This run uses the ASAP7 PDK with modified .lib files. The gates' delay, capacitance and power values were changed, so the results differ from those of the original ASAP7. The other PDK files (.lef, .gds, wire RC) are unchanged.

<file path="config.mk">
export PLATFORM = asap7
export DESIGN_NAME = aes_key_expand
export DESIGN_NICKNAME = d
export VERILOG_FILES = /design/src/rtl/aes_key_expand.sv
export SDC_FILE = /design/constraint.sdc
export NUM_CORES = 2
export LEC_CHECK = 0
export ABC_CLOCK_PERIOD_IN_PS = 3860
export BUFFER_PORTS_ARGS = -buffer_cell BUFx2_ASAP7_75t_R
export CORE_MARGIN = 2
export CORE_UTILIZATION = 30
export CORNER = TC
export CTS_CLUSTER_SIZE = 16
export DETAILED_ROUTE_END_ITERATION = 12
export GPL_ROUTABILITY_DRIVEN = 0
export PLACE_DENSITY = 0.54
export SLEW_MARGIN = 20
export SYNTH_ARGS = -nofsm -noshare
export SYNTH_HDL_FRONTEND = slang
export SYNTH_SLANG_ARGS = --single-unit
export TC_NLDM_LIB_FILES = /design/modified/asap7sc7p5t_AO_RVT_TT_nldm_211120.lib /design/modified/asap7sc7p5t_INVBUF_RVT_TT_nldm_220122.lib /design/modified/asap7sc7p5t_OA_RVT_TT_nldm_211120.lib /design/modified/asap7sc7p5t_SIMPLE_RVT_TT_nldm_211120.lib /design/modified/asap7sc7p5t_SEQ_RVT_TT_nldm_220123.lib
</file>
<file path="constraint.sdc">
# times in ps, capacitances in fF
create_clock -name clk -period 3860 [get_ports clk]
set_input_delay 386 -clock clk [delete_from_list [all_inputs] [get_ports clk]]
set_output_delay 386 -clock clk [all_outputs]
set_load 10 [all_outputs]
</file>
<file path="src/rtl/aes_key_expand.sv">
// Sequential AES-128/192/256 key expansion: one schedule word per advance,
// packed into 128-bit round keys behind a valid/ready handshake.
module aes_key_expand #(
  parameter int MAX_KEY_BITS = 256
) (
  input  logic                    clk,
  input  logic                    rst,
  input  logic                    start,
  input  logic [1:0]              key_len,
  input  logic [MAX_KEY_BITS-1:0] key_i,
  input  logic                    abort,
  output logic [31:0]             sub_o,
  input  logic [31:0]             sub_i,
  output logic [127:0]            rk_o,
  output logic [3:0]              rk_idx,
  output logic                    rk_valid,
  input  logic                    rk_ready,
  output logic                    rk_last,
  output logic                    busy,
  output logic                    done,
  output logic                    err
);

  localparam int PAD = 256 - MAX_KEY_BITS;

  typedef enum logic [1:0] {IDLE, KEYW, EXPAND, FLUSH} state_t;

  state_t        state, state_nx;
  logic [255:0]  key_sh;
  logic [255:0]  key_ext;
  logic [3:0]    nk, nr, nk_req, nr_req;
  logic [5:0]    idx;
  logic [2:0]    j;
  logic [7:0]    rcon;
  logic [1:0]    cnt;
  logic [3:0]    round;
  logic [95:0]   buf_q;
  logic [31:0]   win [8];
  logic [31:0]   prev, old, temp, w;
  logic          legal, producing, adv, accept, j_last, last_word;

  function automatic logic [7:0] xtime(input logic [7:0] b);
    return {b[6:0], 1'b0} ^ (b[7] ? 8'h1b : 8'h00);
  endfunction

  function automatic logic [31:0] rot_word(input logic [31:0] x);
    return {x[23:0], x[31:24]};
  endfunction

  assign key_ext   = 256'(key_i) << PAD;
  assign nk_req    = 4'd4 + {1'b0, key_len, 1'b0};
  assign nr_req    = 4'd10 + {1'b0, key_len, 1'b0};
  assign legal     = (key_len != 2'd3) && ((int'(nk_req) * 32) <= MAX_KEY_BITS);
  assign producing = (state == KEYW) || (state == EXPAND);
  assign accept    = rk_valid && rk_ready;
  // A word may only be produced if the 4th-word slot has somewhere to go.
  assign adv       = producing && ((cnt != 2'd3) || !rk_valid || rk_ready);
  assign j_last    = ({1'b0, j} == (nk - 4'd1));
  assign last_word = (idx == {nr, 2'b11});
  assign busy      = (state != IDLE);

  assign prev = win[0];
  assign old  = win[3'(nk - 4'd1)];

  always_comb begin
    sub_o = (j == 3'd0) ? rot_word(prev) : prev;
    if (j == 3'd0)
      temp = sub_i ^ {rcon, 24'h0};
    else if (nk == 4'd8 && j == 3'd4)
      temp = sub_i;
    else
      temp = prev;
    w = (state == KEYW) ? key_sh[255:224] : (old ^ temp);
  end

  always_comb begin
    state_nx = state;
    case (state)
      IDLE:    if (start && legal) state_nx = KEYW;
      KEYW:    if (abort) state_nx = IDLE;
               else if (adv && j_last) state_nx = EXPAND;
      EXPAND:  if (abort) state_nx = IDLE;
               else if (adv && last_word) state_nx = FLUSH;
      FLUSH:   if (abort || accept) state_nx = IDLE;
      default: state_nx = IDLE;
    endcase
  end

  always_ff @(posedge clk or posedge rst) begin
    if (rst) state <= IDLE;
    else     state <= state_nx;
  end

  always_ff @(posedge clk or posedge rst) begin
    if (rst) begin
      key_sh   <= '0;
      nk       <= '0;
      nr       <= '0;
      idx      <= '0;
      j        <= '0;
      rcon     <= '0;
      cnt      <= '0;
      round    <= '0;
      buf_q    <= '0;
      rk_o     <= '0;
      rk_idx   <= '0;
      rk_valid <= 1'b0;
      rk_last  <= 1'b0;
      done     <= 1'b0;
      err      <= 1'b0;
      for (int k = 0; k < 8; k++) win[k] <= '0;
    end else begin
      done <= 1'b0;
      err  <= 1'b0;
      if (state == IDLE) begin
        if (start) begin
          if (legal) begin
            key_sh <= key_ext;
            nk     <= nk_req;
            nr     <= nr_req;
            rcon   <= 8'h01;
            idx    <= '0;
            j      <= '0;
            cnt    <= '0;
            round  <= '0;
          end else begin
            err <= 1'b1;
          end
        end
      end else if (abort) begin
        rk_valid <= 1'b0;
        rk_last  <= 1'b0;
        idx      <= '0;
        j        <= '0;
        cnt      <= '0;
        round    <= '0;
        rcon     <= '0;
      end else if (adv) begin
        key_sh <= key_sh << 32;
        win[0] <= w;
        for (int k = 1; k < 8; k++) win[k] <= win[k-1];
        idx <= idx + 6'd1;
        j   <= j_last ? 3'd0 : j + 3'd1;
        cnt <= cnt + 2'd1;
        if (state == EXPAND && j == 3'd0) rcon <= xtime(rcon);
        if (cnt == 2'd3) begin
          // Loading here also covers a same-edge acceptance (zero bubble).
          rk_o     <= {buf_q, w};
          rk_valid <= 1'b1;
          rk_idx   <= round;
          rk_last  <= (round == nr);
          round    <= round + 4'd1;
        end else begin
          buf_q <= {buf_q[63:0], w};
          if (accept) rk_valid <= 1'b0;
        end
      end else if (accept) begin
        rk_valid <= 1'b0;
        rk_last  <= 1'b0;
        if (state == FLUSH) done <= 1'b1;
      end
    end
  end

endmodule

</file>
<file path="asap7_excerpts/config.mk">
# Excerpt of asap7/config.mk
# A value set with ?= is a default, which the design's own settings replace.
export DONT_USE_CELLS          = *x1p*_ASAP7* *xp*_ASAP7*
export DONT_USE_CELLS          += SDF* ICG*
export MIN_ROUTING_LAYER       ?= M2
export MIN_CLK_ROUTING_LAYER   ?= M4
export MAX_ROUTING_LAYER       ?= M7
</file>
<file path="asap7_excerpts/tech.lef">
# Excerpt of asap7/lef/asap7_tech_1x_201209.lef
LAYER M2
  TYPE ROUTING ;
  DIRECTION HORIZONTAL ;
  WIDTH 0.018 ;
  PITCH 0.045 0.036 ;
END M2
LAYER M3
  TYPE ROUTING ;
  DIRECTION VERTICAL ;
  PITCH 0.036 ;
  WIDTH 0.018 ;
END M3
LAYER M4
  TYPE ROUTING ;
  DIRECTION HORIZONTAL ;
  PITCH 0.048 ;
  WIDTH 0.024 ;
END M4
LAYER M5
  TYPE ROUTING ;
  DIRECTION VERTICAL ;
  PITCH 0.048 ;
  WIDTH 0.024 ;
END M5
LAYER M6
  TYPE ROUTING ;
  DIRECTION HORIZONTAL ;
  PITCH 0.064 ;
  WIDTH 0.032 ;
END M6
LAYER M7
  TYPE ROUTING ;
  DIRECTION VERTICAL ;
  PITCH 0.064 ;
  WIDTH 0.032 ;
  TYPE ROUTING ;
  DIRECTION VERTICAL ;
END M7
# Excerpt of asap7/lef/asap7sc7p5t_28_R_1x_220121a.lef
SITE asap7sc7p5t
  CLASS CORE ;
  SIZE 0.054 BY 0.270 ;
END asap7sc7p5t
</file>
<file path="asap7_excerpts/setRC.tcl">
# Excerpt of asap7/setRC.tcl
# Resistance in kohm and capacitance in fF, per um of wire. Final timing uses extracted values instead.
set_layer_rc -layer M2 -resistance 4.62311E-02 -capacitance 1.84542E-01
set_layer_rc -layer M3 -resistance 3.63251E-02 -capacitance 1.53955E-01
set_layer_rc -layer M4 -resistance 2.03083E-02 -capacitance 1.89434E-01
set_layer_rc -layer M5 -resistance 1.93005E-02 -capacitance 1.71593E-01
set_layer_rc -layer M6 -resistance 1.18619E-02 -capacitance 1.76146E-01
set_layer_rc -layer M7 -resistance 1.25311E-02 -capacitance 1.47030E-01
set_wire_rc -signal -resistance 3.23151E-02 -capacitance 1.73323E-01
set_wire_rc -clock -resistance 5.13971E-02 -capacitance 1.44549E-01
</file>
<file path="asap7_excerpts/modified/cells.lib">
/* modified .lib: these are not the original PDK's values */
/* An excerpt, not the whole library; the values are the modified ones that the flow read. It holds,
   for a selection of cell families, the type with the most instances after synthesis. Some cells of
   the worst setup path after synthesis are included. Some of that path's arcs have their delay
   table, with only the index points near the path's slews and loads. Where several tables fit an
   arc's edges, the slowest sets its delay; tables that set no delay on this path are left out. The
   other tables are samples, cut to their first index points. Units and nominal conditions, the same
   in each file, are given once. Other cells, attributes and tables are omitted. */
/* /design/modified/asap7sc7p5t_AO_RVT_TT_nldm_211120.lib (modified) */
library (asap7sc7p5t_AO_RVT_TT_nldm_211120) {
  delay_model : table_lookup;
  capacitive_load_unit (1,ff);
  leakage_power_unit : "1pW";
  time_unit : "1ps";
  voltage_unit : "1V";
  nom_voltage : 0.7;
  lu_table_template (delay_template_7x7_x1) {
    variable_1 : input_net_transition;
    variable_2 : total_output_net_capacitance;
  }
  power_lut_template (power_template_7x7_x1) {
    variable_1 : input_transition_time;
    variable_2 : total_output_net_capacitance;
  }
  cell (AOI21x1_ASAP7_75t_R) {
    area : 0.11664;
    leakage_power () {
      value : 171.395;
    }
    pin (Y) {
      direction : output;
      function : "(!A1 * !B) + (!A2 * !B)";
      max_capacitance : 23.04;
      timing () {
        related_pin : "A1";
        timing_sense : negative_unate;
        timing_type : combinational;
        cell_rise (delay_template_7x7_x1) {
          index_1 ("5, 10");
          index_2 ("0.36, 0.72, 1.44");
          values ( \
            "11.1024, 13.1787, 17.1682", \
            "12.7971, 14.8536, 18.8671" \
          );
        }
      }
      internal_power () {
        related_pin : "B";
        when : "(!A1 * !A2)";
        rise_power (power_template_7x7_x1) {
          index_1 ("5, 10");
          index_2 ("0.36, 0.72");
          values ( \
            "0.352583, 0.35807", \
            "0.344598, 0.351421" \
          );
        }
      }
    }
    pin (A1) {
      direction : input;
      capacitance : 0.901141;
    }
    pin (A2) {
      direction : input;
      capacitance : 0.780264;
    }
    pin (B) {
      direction : input;
      capacitance : 0.91884;
    }
  }
}
/* /design/modified/asap7sc7p5t_INVBUF_RVT_TT_nldm_220122.lib (modified) */
library (asap7sc7p5t_INVBUF_RVT_TT_nldm_211120) {
  lu_table_template (delay_template_7x7_x1) {
    variable_1 : input_net_transition;
    variable_2 : total_output_net_capacitance;
  }
  cell (BUFx2_ASAP7_75t_R) {
    area : 0.0729;
    leakage_power () {
      value : 256.481;
    }
    pin (Y) {
      direction : output;
      function : "A";
      max_capacitance : 92.16;
    }
    pin (A) {
      direction : input;
      capacitance : 0.454137;
    }
  }
  cell (BUFx4f_ASAP7_75t_R) {
    area : 0.11664;
    pin (Y) {
      direction : output;
      function : "A";
      max_capacitance : 184.32;
      timing () {
        related_pin : "A";
        timing_sense : positive_unate;
        timing_type : combinational;
        cell_fall (delay_template_7x7_x1) {
          index_1 ("10, 20");
          index_2 ("2.88, 5.76");
          values ( \
            "23.2418, 26.7589", \
            "27.5292, 31.129" \
          );
        }
      }
    }
    pin (A) {
      direction : input;
      capacitance : 0.853561;
    }
  }
  cell (INVx1_ASAP7_75t_R) {
    area : 0.04374;
    leakage_power () {
      value : 57.2979;
    }
    pin (Y) {
      direction : output;
      function : "!A";
      max_capacitance : 46.08;
      timing () {
        related_pin : "A";
        timing_sense : negative_unate;
        timing_type : combinational;
        cell_rise (delay_template_7x7_x1) {
          index_1 ("5, 10");
          index_2 ("0.72, 1.44");
          values ( \
            "9.9463, 14.1714", \
            "12.5271, 16.7269" \
          );
        }
      }
    }
    pin (A) {
      direction : input;
      capacitance : 0.650924;
    }
  }
}
/* /design/modified/asap7sc7p5t_OA_RVT_TT_nldm_211120.lib (modified) */
library (asap7sc7p5t_OA_RVT_TT_nldm_211120) {
  lu_table_template (delay_template_7x7_x1) {
    variable_1 : input_net_transition;
    variable_2 : total_output_net_capacitance;
  }
  cell (OA211x2_ASAP7_75t_R) {
    area : 0.11664;
    leakage_power () {
      value : 166.368;
    }
    pin (Y) {
      direction : output;
      function : "(A1 * B * C) + (A2 * B * C)";
      max_capacitance : 92.16;
    }
    pin (A1) {
      direction : input;
      capacitance : 0.380712;
    }
    pin (A2) {
      direction : input;
      capacitance : 0.403188;
    }
    pin (B) {
      direction : input;
      capacitance : 0.307173;
    }
    pin (C) {
      direction : input;
      capacitance : 0.315474;
    }
  }
  cell (OA21x2_ASAP7_75t_R) {
    area : 0.10206;
    pin (Y) {
      direction : output;
      function : "(A1 * B) + (A2 * B)";
      max_capacitance : 92.16;
      timing () {
        related_pin : "B";
        timing_sense : positive_unate;
        timing_type : combinational;
        when : "(A1 * !A2)";
        cell_rise (delay_template_7x7_x1) {
          index_1 ("20, 40, 80");
          index_2 ("1.44, 2.88");
          values ( \
            "25.2324, 28.9025", \
            "29.2952, 33.0099", \
            "35.3927, 39.2085" \
          );
        }
      }
    }
    pin (A1) {
      direction : input;
      capacitance : 0.432654;
    }
    pin (A2) {
      direction : input;
      capacitance : 0.456215;
    }
    pin (B) {
      direction : input;
      capacitance : 0.44667;
    }
  }
}
/* /design/modified/asap7sc7p5t_SIMPLE_RVT_TT_nldm_211120.lib (modified) */
library (asap7sc7p5t_SIMPLE_RVT_TT_nldm_211120) {
  lu_table_template (delay_template_7x7_x1) {
    variable_1 : input_net_transition;
    variable_2 : total_output_net_capacitance;
  }
  power_lut_template (power_template_7x7_x1) {
    variable_1 : input_transition_time;
    variable_2 : total_output_net_capacitance;
  }
  cell (AND2x2_ASAP7_75t_R) {
    area : 0.08748;
    leakage_power () {
      value : 184.237;
    }
    pin (Y) {
      direction : output;
      function : "(A * B)";
      max_capacitance : 92.16;
    }
    pin (A) {
      direction : input;
      capacitance : 0.367328;
    }
    pin (B) {
      direction : input;
      capacitance : 0.400005;
    }
  }
  cell (AND3x1_ASAP7_75t_R) {
    area : 0.08748;
    pin (Y) {
      direction : output;
      function : "(A * B * C)";
      max_capacitance : 46.08;
      timing () {
        related_pin : "B";
        timing_sense : positive_unate;
        timing_type : combinational;
        cell_fall (delay_template_7x7_x1) {
          index_1 ("20, 40, 80");
          index_2 ("0.72, 1.44, 2.88");
          values ( \
            "25.2906, 28.7213, 34.9869", \
            "31.8294, 35.3861, 41.7932", \
            "40.7355, 44.4896, 51.0301" \
          );
        }
      }
    }
    pin (A) {
      direction : input;
      capacitance : 0.448214;
    }
    pin (B) {
      direction : input;
      capacitance : 0.420291;
    }
    pin (C) {
      direction : input;
      capacitance : 0.41974;
    }
  }
  cell (NAND2x1_ASAP7_75t_R) {
    area : 0.08748;
    leakage_power () {
      value : 131.379;
    }
    pin (Y) {
      direction : output;
      function : "(!A) + (!B)";
      max_capacitance : 46.08;
      timing () {
        related_pin : "B";
        timing_sense : negative_unate;
        timing_type : combinational;
        cell_rise (delay_template_7x7_x1) {
          index_1 ("10, 20, 40, 80");
          index_2 ("0.72, 1.44, 2.88");
          values ( \
            "13.7187, 17.7776, 25.7071", \
            "17.9663, 22.6529, 30.5795", \
            "23.9975, 30.3916, 40.3464", \
            "32.6061, 41.4403, 54.9261" \
          );
        }
      }
      internal_power () {
        related_pin : "B";
        rise_power (power_template_7x7_x1) {
          index_1 ("5, 10");
          index_2 ("0.72, 1.44, 2.88");
          values ( \
            "0.191956, 0.199592, 0.205776", \
            "0.184404, 0.190387, 0.197307" \
          );
        }
      }
    }
    pin (A) {
      direction : input;
      capacitance : 0.990183;
    }
    pin (B) {
      direction : input;
      capacitance : 0.990331;
    }
  }
  cell (NOR2x1_ASAP7_75t_R) {
    area : 0.08748;
    leakage_power () {
      value : 85.3453;
    }
    pin (Y) {
      direction : output;
      function : "(!A * !B)";
      max_capacitance : 46.08;
      timing () {
        related_pin : "A";
        timing_sense : negative_unate;
        timing_type : combinational;
        cell_rise (delay_template_7x7_x1) {
          index_1 ("5, 10");
          index_2 ("0.72, 1.44");
          values ( \
            "12.2499, 15.953", \
            "14.2345, 17.9669" \
          );
        }
      }
    }
    pin (A) {
      direction : input;
      capacitance : 0.911238;
    }
    pin (B) {
      direction : input;
      capacitance : 0.925634;
    }
  }
  cell (OR4x1_ASAP7_75t_R) {
    area : 0.10206;
    leakage_power () {
      value : 168.771;
    }
    pin (Y) {
      direction : output;
      function : "(A) + (B) + (C) + (D)";
      max_capacitance : 46.08;
    }
    pin (A) {
      direction : input;
      capacitance : 0.596175;
    }
    pin (B) {
      direction : input;
      capacitance : 0.551855;
    }
    pin (C) {
      direction : input;
      capacitance : 0.547777;
    }
    pin (D) {
      direction : input;
      capacitance : 0.567232;
    }
  }
  cell (OR4x2_ASAP7_75t_R) {
    area : 0.11664;
    pin (Y) {
      direction : output;
      function : "(A) + (B) + (C) + (D)";
      max_capacitance : 92.16;
      timing () {
        related_pin : "D";
        timing_sense : positive_unate;
        timing_type : combinational;
        cell_fall (delay_template_7x7_x1) {
          index_1 ("5, 10");
          index_2 ("1.44, 2.88, 5.76, 11.52");
          values ( \
            "61.33, 67.6891, 77.6843, 93.856", \
            "62.7541, 69.122, 79.1251, 95.3042" \
          );
        }
      }
    }
    pin (A) {
      direction : input;
      capacitance : 0.594252;
    }
    pin (B) {
      direction : input;
      capacitance : 0.551577;
    }
    pin (C) {
      direction : input;
      capacitance : 0.548324;
    }
    pin (D) {
      direction : input;
      capacitance : 0.565738;
    }
  }
  cell (TIEHIx1_ASAP7_75t_R) {
    area : 0.04374;
    leakage_power () {
      value : 0.929443;
    }
    pin (H) {
      direction : output;
      function : "1";
    }
  }
  cell (XNOR2x2_ASAP7_75t_R) {
    area : 0.16038;
    leakage_power () {
      value : 295.671;
    }
    pin (Y) {
      direction : output;
      function : "(A * B) + (!A * !B)";
      max_capacitance : 92.16;
      timing () {
        related_pin : "A";
        timing_sense : positive_unate;
        timing_type : combinational;
        when : "B";
        cell_rise (delay_template_7x7_x1) {
          index_1 ("5, 10");
          index_2 ("1.44, 2.88");
          values ( \
            "23.9082, 27.943", \
            "25.1688, 29.2031" \
          );
        }
      }
    }
    pin (A) {
      direction : input;
      capacitance : 1.11855;
    }
    pin (B) {
      direction : input;
      capacitance : 1.0814;
    }
  }
}
/* /design/modified/asap7sc7p5t_SEQ_RVT_TT_nldm_220123.lib (modified) */
library (asap7sc7p5t_SEQ_RVT_TT_nldm_220123) {
  lu_table_template (delay_template_7x7) {
    variable_1 : input_net_transition;
    variable_2 : total_output_net_capacitance;
  }
  power_lut_template (passive_power_template_7x1) {
    variable_1 : input_transition_time;
  }
  cell (DFFASRHQNx1_ASAP7_75t_R) {
    area : 0.37908;
    leakage_power () {
      value : 320.296;
    }
    pin (QN) {
      direction : output;
      function : "IQN";
      max_capacitance : 46.08;
      timing () {
        related_pin : "CLK";
        timing_sense : non_unate;
        timing_type : rising_edge;
        cell_rise (delay_template_7x7) {
          index_1 ("5, 10, 20");
          index_2 ("0.72, 1.44, 2.88");
          values ( \
            "72.8261, 80.1911, 92.3023", \
            "75.2752, 82.6378, 94.7572", \
            "80.0399, 87.427, 99.5333" \
          );
        }
      }
    }
    pin (CLK) {
      direction : input;
      capacitance : 0.472157;
      internal_power () {
        when : "(!D * !RESETN * !SETN * !QN)";
        rise_power (passive_power_template_7x1) {
          index_1 ("5, 10");
          values ( \
            "0.275024, 0.272031" \
          );
        }
      }
    }
    pin (D) {
      direction : input;
      capacitance : 0.572913;
    }
    pin (RESETN) {
      direction : input;
      capacitance : 0.754586;
    }
    pin (SETN) {
      direction : input;
      capacitance : 1.10104;
    }
    ff (IQN,IQNN) {
      clear : "!SETN";
      clocked_on : "CLK";
      next_state : "!D";
      preset : "!RESETN";
    }
  }
}
</file>
(results with the modified .lib)
; ---- Cells and area after synthesis, for the excerpt's cell types
[synth_cell_usage]
columns = cell, n, area_um2
row1 = DFFASRHQNx1, 775, 293.787
row2 = NAND2x1, 522, 45.665
row3 = AOI21x1, 491, 57.270
row4 = OA211x2, 283, 33.009
row5 = INVx1, 250, 10.935
row6 = OA21x2, 246, 25.107
row7 = AND2x2, 220, 19.246
row8 = BUFx2, 218, 15.892
row9 = AND3x1, 88, 7.698
row10 = OR4x1, 38, 3.878
row11 = NOR2x1, 16, 1.400
row12 = BUFx4f, 15, 1.750
row13 = XNOR2x2, 6, 0.962
row14 = OR4x2, 1, 0.117
row15 = TIEHIx1, 1, 0.044
row16 = types not in the excerpt (22), 390, 42.953
row17 = all cells, 3560, 559.712

; ---- Slew, load and delay along the worst setup path after synthesis
; OpenSTA, ideal clock, no wires.
[synth_launch]
kind = input to register
port_arrival_ps = 386.0
[synth_path_arcs]
columns = cell, arc, edge_in_out, input_slew_ps, load_fF, arc_delay_ps, t_out_ps
row1 = OR4x2, D -> Y, fall -> fall, 0.0, 4.22, 70.9, 456.9
row2 = AND3x1, B -> Y, fall -> fall, 37.2, 0.85, 31.6, 488.5
row3 = BUFx4f, A -> Y, fall -> fall, 12.7, 4.12, 25.9, 514.4
row4 = AND2x2, B -> Y, fall -> fall, 14.0, 0.54, 25.9, 540.3
row5 = BUFx3, A -> Y, fall -> fall, 9.1, 3.79, 25.8, 566.0
row6 = BUFx3, A -> Y, fall -> fall, 15.9, 4.87, 30.4, 596.4
row7 = BUFx3, A -> Y, fall -> fall, 18.7, 9.90, 38.6, 635.0
row8 = NAND2x1, B -> Y, fall -> rise, 31.9, 0.45, 19.4, 654.4
row9 = OA21x2, B -> Y, rise -> rise, 28.9, 0.57, 24.8, 679.2
[synth_path_end]
arrival_ps = 679.2
required_ps = 3829.7
path_slack_ps = 3150.5

(results with the modified .lib)
==> results.yml <==
power_and_ir_drop:
  peakVddDrop_uv: 1088
  p_seq_share_pct: 35.3
  p_sw_mw: 0.5517
  powerDensity_nw_per_um2: 2217
  p_sw_share_pct: 38.41
  pwr-share-clk_pct: 17.5
  internal_power_mw: 0.8840
  power_frac_comb_pct: 47.2
  fin_total_pwr_mw: 1.436
  p_leak_nw: 565.1
critical_path:
  rr_startpoint: "state[1]"
  worst-path-stages: 10
  reg2regPathDepth: 8
  endpoint: "key_sh[30]"
  startpoint: "rk_ready"
  cp-end-kind: "flip-flop"
  crit_path_cell_trace: "BUFx2 -> OR4x2 -> NAND2x2 -> OR3x1 -> BUFx3 -> AND2x4 -> BUFx6f -> BUFx16f -> BUFx16f -> AO21x1"
  reg2reg_to: "key_sh[30]"
  path_buf_inv: 5
  cp.required_ps: 3939
  crit_arrival_ps: 1012
  cp-start-kind: "input pin"
  cp_common_cell: "BUFx16f"
  crit_fanout: 55
  critPathSlowestCell: "AND2x4"
  max_stage_delay_ps: 103
  cp_top_family: "buffers and inverters"
  critPathKind: "input pin to flip-flop"
  rrSetupSlack_ps: 3039
global_routing:
  grt_pass1_wl_um: 21870
  grt_max_degree: 189
  grt-ovfl-total: 0
  track_usage_pct: 7.969
  first_global_vias: 32680
timing:
  fin_skew_ps: 12.16
  fmax_mhz: 1071
  tightest_slew_ps: 287.6
  relSlewSlack_pct: 10.13
  min_period_over_period_pct: 24.18
  fin_crit_ps: 933.4
  slew_viol_final: 0
  setup-violations-final: 0
  rsz0062_at_grt: "false"
  final_hold_viol_count: 0
  fin_tns_setup_ps: 0
detailed_routing:
  drc: 0
  drt_iter0_markers: 992
  drt_wl_total_um: 15300
  vias_per_cell: 7.560
  post_drt_wl_per_cell_um: 3.045
  vias: 37980
  ant_nets: 0
  dr.pass1.iters: 4
die:
  die_w_um: 47.19
  core_area_um2: 1850
  start_util_pct: 30.26
  dieHeight_um: 47.19
  rows: 159
  die_area_um2: 2227
  io_pins: 464
synthesis:
  syn_area_um2: 559.7
  synth_async_sr_flop_share_pct: 100.0
  synth_warnings: 1
  synth_top_area_cell: "DFFASRHQNx1"
  yosysSeqAreaShare_pct: 52.49
  yosys.area.top_type_share_pct: 52.49
  synth_cell_type_count: 37
  synth_area_leaders: "DFFASRHQNx1 (52%), AOI21x1 (10%), NAND2x1 (8.2%), OA211x2 (5.9%), OA21x2 (4.5%)"
  ys_ff_latch: 775
  synthesis.instances: 3560
  avgSynthCellArea_um2: 0.1572
  ys.flop_type: "DFFASRHQNx1"
finish:
  instances_no_fill: 5024
  diodes: 0
  drive_gt1_share_pct: 29.42
  area_delta_synth_final_pct: 15.74
  num-nets-final: 4912
placement:
  place_hpwl_um: 10900
  placed_cells: 4955
  port_buffers: 463
clock_network:
  cts-root-buf: "BUFx16f"
  cts_setup_buffers: 0
  clock-sinks: 775
  ctsResizeCount: 0
  hold_buffers: 0
  htree_num_levels: 2
  insertion_delay_ps: 113
  clk_pin_slew_ps: 17
  tritoncts: "done"
  clockBufferDepth: 3
  cts-buffers-inserted: 55
min_path:
  holdCritPathClass: "flip-flop to flip-flop"
  min_from: "rk_o[0]"
flow_run:
  maxCapViolCount: 0
status:
  outcome: "finished clean"
area by class of cell:
cell class | instances | area [um2]
sequential | 775 | 293.8
tap | 398 | 11.61
tie | 775 | 33.90
clock buffer | 60 | 24.32
fill | 8747 | 1202
inverter | 254 | 11.26
multi-input combinational | 2243 | 231.5
clock inverter | 6 | 1.225
timing repair buffer | 513 | 40.23
power groups by stage:
stage	Clock [mW]	Combinational, mW	Sequential (mW)
final	0.252	0.678	0.506
after global placement	0	0.676	0.513
after global routing	0.263	0.711	0.515
after CTS	0.255	0.681	0.508
after detailed placement	0	0.680	0.514
after floorplan	0	0.589	0.507
cells in the final DEF (no fill, tap or decap), types with 6 or more instances in the layout:
cell,netlist,routed
DFFASRHQNx1,775,775
TIEHIx1,1,775
NAND2x1,522,522
AOI21x1,491,491
BUFx2,218,463
OA211x2,283,283
INVx1,250,248
OA21x2,246,246
AND2x2,220,220
AO21x1,155,155
OAI22x1,96,96
AND3x1,88,88
BUFx24,0,51
OR4x1,38,38
BUFx6f,14,24
BUFx3,40,23
OAI21x1,17,17
AO32x1,17,17
NOR2x1,16,16
OR2x2,11,11
OR3x1,9,9
NOR3x1,8,8
BUFx16f,0,8
XNOR2x2,6,6
flip-flops by register name, indices dropped and copies added, names as in the netlist, 3 cells and up:
register,count
key_sh,256
win,224
rk_o,128
buf_q,96
prev,32
rcon,8
idx,6
rk_idx,4
round,4
j,3
nk,3
nr,3
cells by family (layout without fill, tap and decap cells):
family                 count (synthesis)  in the layout  synth area share (%)
AO/OA/AOI/OAI                       1309           1309                 26.34
XOR/XNOR                              11             11                0.3152
AND/OR/NAND/NOR                      923            923                 14.70
flip-flops                           775            775                 52.49
buffers and inverters                541            833                 6.142
other                                  1            775              0.007815
synthesized netlist by cell type (40+ instances only):
cell type    instances
AND3x1              88
OA21x2             246
OAI22x1             96
DFFASRHQNx1        775
NAND2x1            522
BUFx3               40
AOI21x1            491
OA211x2            283
AO21x1             155
INVx1              250
AND2x2             220
BUFx2              218
metrics by stage:
step / utilization (%) / hold slack (ps) / worst slack, ps / area (um2)
after detailed placement: 33.59 / 76.69 / 2846 / 621.3
after global placement: 33.57 / 75.49 / 2849 / 621.0
after CTS: 34.97 / 76.36 / 2936 / 646.9
final: 35.02 / 76.84 / 2927 / 647.8
after global routing: 35.02 / 78.63 / 2921 / 647.8
after floorplan: - / 73.40 / 321.5 / 593.6
routing by layer:
layer  GRT usage [%]  up-vias  wire [um]
M6                 0        0          0
M4             3.140      321       1619
M7                 0        -          0
M1                 -    13410          -
M3             14.93     1994       6972
M5             1.877        2        591
M2             19.33    22250       6115
worst min path at each step:
stage | to | slack, ps | cells after the start
3_3_place_gp | rk_o[0] | 75 | 1
4_1_cts | rk_o[19] | 76 | 1
6_report | rk_o[0] | 77 | 1
5_1_grt | rk_o[19] | 79 | 1
2_1_floorplan | rk_o[0] | 73 | 1
3_5_place_dp | rk_o[19] | 77 | 1
Power figures use the tool's default switching activity.
